--- src/rtl/ahb_lite_pkg.sv ---
// Shared AHB-Lite encodings and default-slave state encoding used by the
// address decoder and its default slave.
package ahb_lite_pkg;

    localparam logic [1:0] HTRANS_IDLE   = 2'b00;
    localparam logic [1:0] HTRANS_BUSY   = 2'b01;
    localparam logic [1:0] HTRANS_NONSEQ = 2'b10;
    localparam logic [1:0] HTRANS_SEQ    = 2'b11;

    localparam logic HRESP_OKAY  = 1'b0;
    localparam logic HRESP_ERROR = 1'b1;

    typedef logic [1:0] ds_state_t;

    localparam ds_state_t ST_IDLE = 2'd0;
    localparam ds_state_t ST_ERR1 = 2'd1;
    localparam ds_state_t ST_ERR2 = 2'd2;

    // Data-phase select bit positions, {def,x2,x1}.
    localparam int unsigned DSEL_X1  = 0;
    localparam int unsigned DSEL_X2  = 1;
    localparam int unsigned DSEL_DEF = 2;

    localparam logic [2:0] DSEL_RESET = 3'b100;

    // True for transfer types that demand a data phase (NONSEQ/SEQ).
    function automatic logic htrans_active(input logic [1:0] htrans);
        return (htrans == HTRANS_NONSEQ) || (htrans == HTRANS_SEQ);
    endfunction

endpackage

--- src/rtl/ahb_lite_decoder_if.sv ---
// Request-side decoder bus bundle: address-phase inputs plus the selects,
// data-phase steering and default-slave response it produces.
interface ahb_lite_decoder_if #(
    parameter int unsigned ADDR_WIDTH   = 32,
    parameter int unsigned ERRCNT_WIDTH = 8
);
    logic [ADDR_WIDTH-1:0]   HADDR;
    logic [1:0]              HTRANS;
    logic                    HREADY;
    logic                    ERR_CLR;
    logic                    HSELx1;
    logic                    HSELx2;
    logic                    HSELdef;
    logic [2:0]              DSEL;
    logic                    HREADYOUTdef;
    logic                    HRESPdef;
    logic [ERRCNT_WIDTH-1:0] ERR_COUNT;

    modport master (
        output HADDR, HTRANS, HREADY, ERR_CLR,
        input  HSELx1, HSELx2, HSELdef, DSEL, HREADYOUTdef, HRESPdef, ERR_COUNT
    );

    modport slave (
        input  HADDR, HTRANS, HREADY, ERR_CLR,
        output HSELx1, HSELx2, HSELdef, DSEL, HREADYOUTdef, HRESPdef, ERR_COUNT
    );
endinterface

--- src/rtl/ahb_lite_decoder_default_slave.sv ---
// Default slave for unmapped space: two-cycle ERROR response per accepted
// transfer, plus a saturating count of ERROR responses for debug.
module ahb_default_slave
    import ahb_lite_pkg::*;
#(
    parameter int unsigned ERRCNT_WIDTH = 8
) (
    input  logic                    clk,
    input  logic                    rst,
    input  logic                    act,
    input  logic                    err_clr,
    output logic                    hreadyout,
    output logic                    hresp,
    output logic [ERRCNT_WIDTH-1:0] err_count
);

    ds_state_t               state_q, state_d;
    logic [ERRCNT_WIDTH-1:0] count_q, count_d;
    logic                    err_entry;

    always_comb begin
        state_d = state_q;
        case (state_q)
            ST_IDLE: if (act) state_d = ST_ERR1;
            // The master cannot withdraw a transfer already accepted.
            ST_ERR1: state_d = ST_ERR2;
            ST_ERR2: state_d = act ? ST_ERR1 : ST_IDLE;
            default: state_d = ST_IDLE;
        endcase
    end

    // ERR1 is only ever entered, never held, so this marks each new error.
    assign err_entry = (state_d == ST_ERR1);

    always_comb begin
        count_d = count_q;
        if (err_clr) begin
            count_d = err_entry ? ERRCNT_WIDTH'(1) : '0;
        end else if (err_entry && (count_q != '1)) begin
            count_d = count_q + ERRCNT_WIDTH'(1);
        end
    end

    always_ff @(posedge clk) begin
        if (rst) begin
            state_q <= ST_IDLE;
            count_q <= '0;
        end else begin
            state_q <= state_d;
            count_q <= count_d;
        end
    end

    always_comb begin
        hreadyout = (state_q != ST_ERR1);
        hresp     = (state_q == ST_IDLE) ? HRESP_OKAY : HRESP_ERROR;
        err_count = count_q;
    end

endmodule

--- src/rtl/ahb_lite_decoder.sv ---
// AHB-Lite address decoder: combinational slave selects, registered data-phase
// select for the response mux, and the embedded default slave.
module ahb_lite_decoder
    import ahb_lite_pkg::*;
#(
    parameter int unsigned           ADDR_WIDTH   = 32,
    parameter logic [ADDR_WIDTH-1:0] MEM_BASE     = 32'h0000_0000,
    parameter logic [ADDR_WIDTH-1:0] MEM_MASK     = 32'hFFFF_F000,
    parameter logic [ADDR_WIDTH-1:0] AES_BASE     = 32'h4000_0000,
    parameter logic [ADDR_WIDTH-1:0] AES_MASK     = 32'hFFFF_FF00,
    parameter int unsigned           ERRCNT_WIDTH = 8
) (
    input logic              HCLK,
    input logic              HRESET,
    ahb_lite_decoder_if.slave bus
);

    logic       mem_hit;
    logic       aes_hit;
    logic       sel_x1;
    logic       sel_x2;
    logic       sel_def;
    logic       act;
    logic [2:0] dsel_q, dsel_d;

    assign mem_hit = ((bus.HADDR & MEM_MASK) == MEM_BASE);
    assign aes_hit = ((bus.HADDR & AES_MASK) == AES_BASE);

    // Memory wins any overlap so the selects stay mutually exclusive.
    assign sel_x1  = mem_hit;
    assign sel_x2  = aes_hit & ~mem_hit;
    assign sel_def = ~sel_x1 & ~sel_x2;

    assign act = sel_def & htrans_active(bus.HTRANS) & bus.HREADY;

    always_comb begin
        dsel_d = dsel_q;
        if (bus.HREADY) begin
            dsel_d           = '0;
            dsel_d[DSEL_X1]  = sel_x1;
            dsel_d[DSEL_X2]  = sel_x2;
            dsel_d[DSEL_DEF] = sel_def;
        end
    end

    always_ff @(posedge HCLK) begin
        if (HRESET) begin
            dsel_q <= DSEL_RESET;
        end else begin
            dsel_q <= dsel_d;
        end
    end

    assign bus.HSELx1  = sel_x1;
    assign bus.HSELx2  = sel_x2;
    assign bus.HSELdef = sel_def;
    assign bus.DSEL    = dsel_q;

    ahb_default_slave #(
        .ERRCNT_WIDTH (ERRCNT_WIDTH)
    ) u_default_slave (
        .clk       (HCLK),
        .rst       (HRESET),
        .act       (act),
        .err_clr   (bus.ERR_CLR),
        .hreadyout (bus.HREADYOUTdef),
        .hresp     (bus.HRESPdef),
        .err_count (bus.ERR_COUNT)
    );

    dsel_onehot_a: assert property (@(posedge HCLK) disable iff (HRESET) $onehot(dsel_q));

endmodule

--- src/flat_wrapper.sv ---
// flat-port wrapper written by rule: the top's interface ports become plain ports
module ahb_lite_decoder_flat import ahb_lite_pkg::*;
#(
    parameter int unsigned           ADDR_WIDTH   = 32,
    parameter logic [ADDR_WIDTH-1:0] MEM_BASE     = 32'h0000_0000,
    parameter logic [ADDR_WIDTH-1:0] MEM_MASK     = 32'hFFFF_F000,
    parameter logic [ADDR_WIDTH-1:0] AES_BASE     = 32'h4000_0000,
    parameter logic [ADDR_WIDTH-1:0] AES_MASK     = 32'hFFFF_FF00,
    parameter int unsigned           ERRCNT_WIDTH = 8
)
  (HCLK, HRESET, bus_HADDR, bus_HTRANS, bus_HREADY, bus_ERR_CLR, bus_HSELx1, bus_HSELx2, bus_HSELdef, bus_DSEL, bus_HREADYOUTdef, bus_HRESPdef, bus_ERR_COUNT);
  ahb_lite_decoder_if #(.ADDR_WIDTH(ADDR_WIDTH), .ERRCNT_WIDTH(ERRCNT_WIDTH)) bus_i ();
  input logic HCLK;
  input logic HRESET;
  input wire logic [$bits(bus_i.HADDR)-1:0] bus_HADDR;
  input wire logic [$bits(bus_i.HTRANS)-1:0] bus_HTRANS;
  input wire logic [$bits(bus_i.HREADY)-1:0] bus_HREADY;
  input wire logic [$bits(bus_i.ERR_CLR)-1:0] bus_ERR_CLR;
  output wire logic [$bits(bus_i.HSELx1)-1:0] bus_HSELx1;
  output wire logic [$bits(bus_i.HSELx2)-1:0] bus_HSELx2;
  output wire logic [$bits(bus_i.HSELdef)-1:0] bus_HSELdef;
  output wire logic [$bits(bus_i.DSEL)-1:0] bus_DSEL;
  output wire logic [$bits(bus_i.HREADYOUTdef)-1:0] bus_HREADYOUTdef;
  output wire logic [$bits(bus_i.HRESPdef)-1:0] bus_HRESPdef;
  output wire logic [$bits(bus_i.ERR_COUNT)-1:0] bus_ERR_COUNT;
  assign bus_i.HADDR = bus_HADDR;
  assign bus_i.HTRANS = bus_HTRANS;
  assign bus_i.HREADY = bus_HREADY;
  assign bus_i.ERR_CLR = bus_ERR_CLR;
  assign bus_HSELx1 = bus_i.HSELx1;
  assign bus_HSELx2 = bus_i.HSELx2;
  assign bus_HSELdef = bus_i.HSELdef;
  assign bus_DSEL = bus_i.DSEL;
  assign bus_HREADYOUTdef = bus_i.HREADYOUTdef;
  assign bus_HRESPdef = bus_i.HRESPdef;
  assign bus_ERR_COUNT = bus_i.ERR_COUNT;
  ahb_lite_decoder #(.ADDR_WIDTH(ADDR_WIDTH), .MEM_BASE(MEM_BASE), .MEM_MASK(MEM_MASK), .AES_BASE(AES_BASE), .AES_MASK(AES_MASK), .ERRCNT_WIDTH(ERRCNT_WIDTH)) u_core (.HCLK(HCLK), .HRESET(HRESET), .bus(bus_i));
endmodule
--- config.mk ---
export PLATFORM = asap7
export DESIGN_NAME = ahb_lite_decoder_flat
export DESIGN_NICKNAME = d
export VERILOG_FILES = /design/src/rtl/ahb_lite_pkg.sv /design/src/rtl/ahb_lite_decoder_if.sv /design/src/rtl/ahb_lite_decoder_default_slave.sv /design/src/rtl/ahb_lite_decoder.sv /design/src/flat_wrapper.sv
export SDC_FILE = /design/constraint.sdc
export NUM_CORES = 1
export LEC_CHECK = 0
export BUFFER_PORTS_ARGS = -buffer_cell BUFx2_ASAP7_75t_R
export CAP_MARGIN = 5
export CORE_ASPECT_RATIO = 0.75
export CORE_MARGIN = 1.5
export CORE_UTILIZATION = 45
export CORNER = BC
export CTS_BUF_LIST = BUFx8_ASAP7_75t_R
export DETAILED_ROUTE_END_ITERATION = 16
export GPL_TIMING_DRIVEN = 0
export PLACE_DENSITY_LB_ADDON = 0.15
export SLEW_MARGIN = 10
export SYNTH_ARGS = -nofsm -noshare
export SYNTH_HDL_FRONTEND = slang
export SYNTH_SLANG_ARGS = --single-unit
--- constraint.sdc ---
# times in ps, capacitances in fF
create_clock -name HCLK -period 530 [get_ports HCLK]
set_input_delay 79.5 -clock HCLK [delete_from_list [all_inputs] [get_ports HCLK]]
set_output_delay 79.5 -clock HCLK [all_outputs]
set_load 5 [all_outputs]
**Word level (Yosys, flattened, before mapping)**

Cells that the tools add are included.
Widths: inputs -> output; s select.

- Bits in registers: 13
- Bits of input ports: 38
- Logic and storage cells: 30

- Add/subtract/negate cells: 1
- Eq/ne operators: 8
- Mux-type cells: 7
- Bitwise gates (word level): 6
- Reductions and logical operators: 5

Operator list:

| operator | count |
|---|---|
| $logic_not 32->1 | 1 |
| $eq 24x23->1 const B | 1 |
| $mux 8 | 2 |
| $add 8x1->8 const B | 1 |
| $ne 8x8->1 const B | 1 |
| $eq 2x2->1 const B | 3 |
| $pmux 2 s3 | 1 |
| $and 1x1->1 | 4 |
| $eq 2x1->1 const B | 2 |
| $mux 1 | 3 |
| $logic_not 2->1 | 1 |
| $mux 2 | 1 |
| $ne 2x1->1 const B | 1 |
| $not 1->1 | 2 |
| $reduce_bool 2->1 | 1 |
| $logic_and 1x1->1 | 1 |
| $logic_or 1x1->1 | 1 |

**Longest topological paths before layout**

- Word-level depth: 13
- Gate-level depth with buffers: 7
- Depth with buffers taken out: 6

**Hierarchy**

A second synthesis with hierarchy kept.

- Cells, all modules: 86
- Area, all modules: 10.541 um2

Modules (own cells, without submodules):

| module | instances | cells an instance | area each (um2) |
|---|---|---|---|
| ahb_default_slave | 1 | 57 | 7.334 |
| ahb_lite_decoder | 1 | 29 | 3.208 |

**Least setup slack after synthesis**

No wires, ideal clock.

- Path kind: input port to output port
- Start point: input port bus_HADDR[17]
- End point: output port bus_HSELdef
- Data arrival time: 176.5 ps
- Path slack: 274.0 ps
- Stages: 5
- Cell sequence: OR4x1 NOR3x1 AND2x2 INVx1 BUFx3

- Cells in the longest elaborated chain, start to end: 5
- Elaborated cells between the ends (all ways): 6
- Those cells by class: eq/ne (1); bitwise (4); reduce/logical (1)

Ends and longest elaborated chain:

| what | RTL line | RTL |
|---|---|---|
| start, declared | flat_wrapper.sv:15 | `input wire logic [$bits(bus_i.HADDR)-1:0] bus_HADDR;` |
| $logic_not 32->1 | ahb_lite_decoder.sv:26 | `assign mem_hit = ((bus.HADDR & MEM_MASK) == MEM_BASE);` |
| $not 1->1 | ahb_lite_decoder.sv:31, ahb_lite_decoder.sv:32 |  |
| $and 1x1->1 | ahb_lite_decoder.sv:31 | `assign sel_x2 = aes_hit & ~mem_hit;` |
| $not 1->1 | ahb_lite_decoder.sv:32 | `assign sel_def = ~sel_x1 & ~sel_x2;` |
| $and 1x1->1 * | ahb_lite_decoder.sv:32 |  |
| end, declared | flat_wrapper.sv:21 | `output wire logic [$bits(bus_i.HSELdef)-1:0] bus_HSELdef;` |

Mark *: on every way between the ends. The rest lies on a longest branch, timed or not.

**Worst setup path after layout**

Ends and elaborated chain as after synthesis.

==> impl_metrics.toml <==
[route]
wirelength_um = 266
drc_errors = 0
wl_m4_um = 27
wl_per_cell_um = 1.55
drtPass1Iterations = 1
vias_per_cell = 5.98
drt-initial-drc-count = 0
wl_m3_um = 110
vias = 1028
wl_m2_um = 97
routed.top_layer = "M5"
final_antenna_net_count = 0

[clocking]
clock_latency_ps = 32
clk_pin_slew_ps = 9
holdBufCountCts = 0
tritoncts = "done"
clock-root-buffer = "BUFx8"
cts_buffers = 3
cts_repair_resize_count = 0
post-cts-setup-buffer-count = 0
htreeDepth = 1
clock-sinks = 13
cts_max_path_buffers = 2

[cells_and_area]
ff_latch_area_um2 = 3.79
final_common_cell = "BUFx2"
drive_above_1_share_pct = 45.8
area_growth_pct = 42.6
diodes = 0
fillers = 130
multi_input_comb_area_um2 = 6.17
utilization_pct = 67.7
finalNetCount = 181
final_cell_mix = "BUFx2, INVx1, DFFHQNx1, AND3x1, OR4x1"
instances_no_fill = 172

[place]
place.gp.congestion = 0.542
dp_hpwl_um = 228
place.detailed.instances = 168
pre_cts_slack_ps = 237
portBuffers = 44

[hold_path]
hold_end = "u_core.u_default_slave.state_q[1]"
min_path_type = "reg2reg"
holdPathStages = 1
hold_path_startpoint = "u_core.u_default_slave.state_q[1]"

[sta]
clock.fmax_ghz = 3.40
hold_viol = 0
setup_viol = 0
rsz0062_at_grt = "false"
worst_slew_pin_slew_ps = 42.2
fin_setup_tns_ps = 0
worst_slack_ps = 236
post-route-period-util_pct = 55.5
fin_crit_ps = 294
slew_headroom_pct = 86.8
drv_slew = 0
clock_skew_ps = 0.827

[worst_setup_path]
r2r_cells = 5
crit_type = "in2out"
worst_r2r_endpoint = "u_core.u_default_slave.err_count[5]"
rr_startpoint = "u_core.u_default_slave.err_count[0]"
crit_arrival_ps = 215
path_max_fanout = 10
rrSetupSlack_ps = 333
end_kind = "output pin"
startpoint_type = "input port"
worst_ep_required_time_ps = 451

[job]
cap_viol_max_count = 0

[floorplan]
rows = 15
die_height_um = 7.26
start_util_pct = 47.5
dieWidth_um = 8.68
pin_count = 54
core_um2 = 23.0
dieArea_um2 = 63.1

[synthesis]
synth_fp_nets = 132
synth_area_um2 = 10.9
ys_ff_latch = 13
synthesis.instances = 94
yosysSeqAreaShare_pct = 34.8
avgSynthCellArea_um2 = 0.116
yosys_warnings = 1
synth_cell_types = 25

[global_routing]
grt_pass1_wl_um = 416
grt_max_degree = 11
gr-total-overflow = 0
grt_pass1_vias = 1014
track_usage_pct = 5.09

[pwr]
powerDensity_nw_per_um2 = 5760
irDropWorstVdd_uv = 4460
p_leak_uw = 0.00980

[status]
outcome = "finished, final reports clean"
==> flip-flops by register name (all words and copies together) (netlist names) <==
signal                            count
u_core.bus.DSEL                       3
u_core.u_default_slave.err_count      8
u_core.u_default_slave.state_q        2
==> critical path: stages <==
cell and delay, ps:
BUFx2 11, OR4x1 29, NOR3x1 16, AND2x2 24, INVx1 10, BUFx3 20, BUFx2 23
==> per-stage QoR <==
stage	total power [uW]	hold slack [ps]	area [um^2]
final	89.6	43.6	15.6
after global routing	91.8	45.7	15.6
after CTS	90.1	43.9	15.6
after detailed placement	51.8	43.5	15.0
after global placement	51.7	42.5	15.0
after floorplan	45.3	41.4	10.9
==> cells by family (layout without fill, tap and decap cells) <==
group / Yosys count / in the layout / synth area share, %
AND/OR/NAND/NOR: 48 / 48 / 42.5
buffers and inverters: 20 / 68 / 8.69
AO/OA/AOI/OAI: 13 / 13 / 14.0
flip-flops: 13 / 13 / 34.8
==> per-layer routing <==
| layer | global-route usage (%) | vias to the layer above |
|---|---|---|
| M1 | - | 425 |
| M2 | 9.21 | 508 |
| M3 | 9.24 | 66 |
| M4 | 3.56 | 29 |
| M5 | 3.23 | 0 |
| M6 | 0 | 0 |
| M7 | 0 | - |
==> area by class of cell <==
cell class / count / area share, %
Sequential cell: 13 / 24.4
Buffer: 2 / 1.03
Clock buffer: 3 / 3.37
Tap cell: 30 / 5.62
Timing Repair Buffer: 44 / 20.6
Clock inverter: 1 / 0.281
Multi-Input combinational cell: 61 / 39.6
Inverter: 18 / 5.06
==> synth_stat cells <==
cell type,count,area share [%]
AND4x2,2,2.1
OAI22x1,1,1.3
AOI21x1,1,1.1
AND3x1,9,7.2
OA211x2,2,2.1
NAND2x1,6,4.8
INVx1,18,7.2
NOR2x1,5,4.0
BUFx2,1,0.67
AND2x2,2,1.6
AND5x1,1,1.1
AOI211x1,1,1.6
OR4x2,2,2.1
OR5x1,2,2.1
OA21x2,1,0.94
AO31x2,1,2.1
NOR3x1,1,1.5
OR4x1,7,6.6
OR2x2,3,2.4
AND4x1,1,0.94
AND3x2,3,2.8
AO21x1,6,4.8
OR3x1,4,3.2
DFFHQNx1,13,35
BUFx3,1,0.80
==> how the worst max path moves through the flow <==
| stage | start | end | depth (start not counted) |
|---|---|---|---|
| floorplan | bus_HADDR[17] | bus_HSELdef | 5 |
| global placement | bus_HADDR[23] | bus_HSELdef | 7 |
| detailed placement | bus_HADDR[17] | bus_HSELdef | 7 |
| CTS | bus_HADDR[17] | bus_HSELdef | 7 |
| global route | bus_HADDR[23] | bus_HSELdef | 7 |
| finish | bus_HADDR[17] | bus_HSELdef | 7 |
==> power breakdown <==
group	internal (uW)	leakage, uW	switching (uW)
registers	38.0	0.00210	0.723
logic	6.30	0.00722	5.89
clock network	26.0	0.000473	12.8
Note: power is estimated with default switching activity, not from simulation.
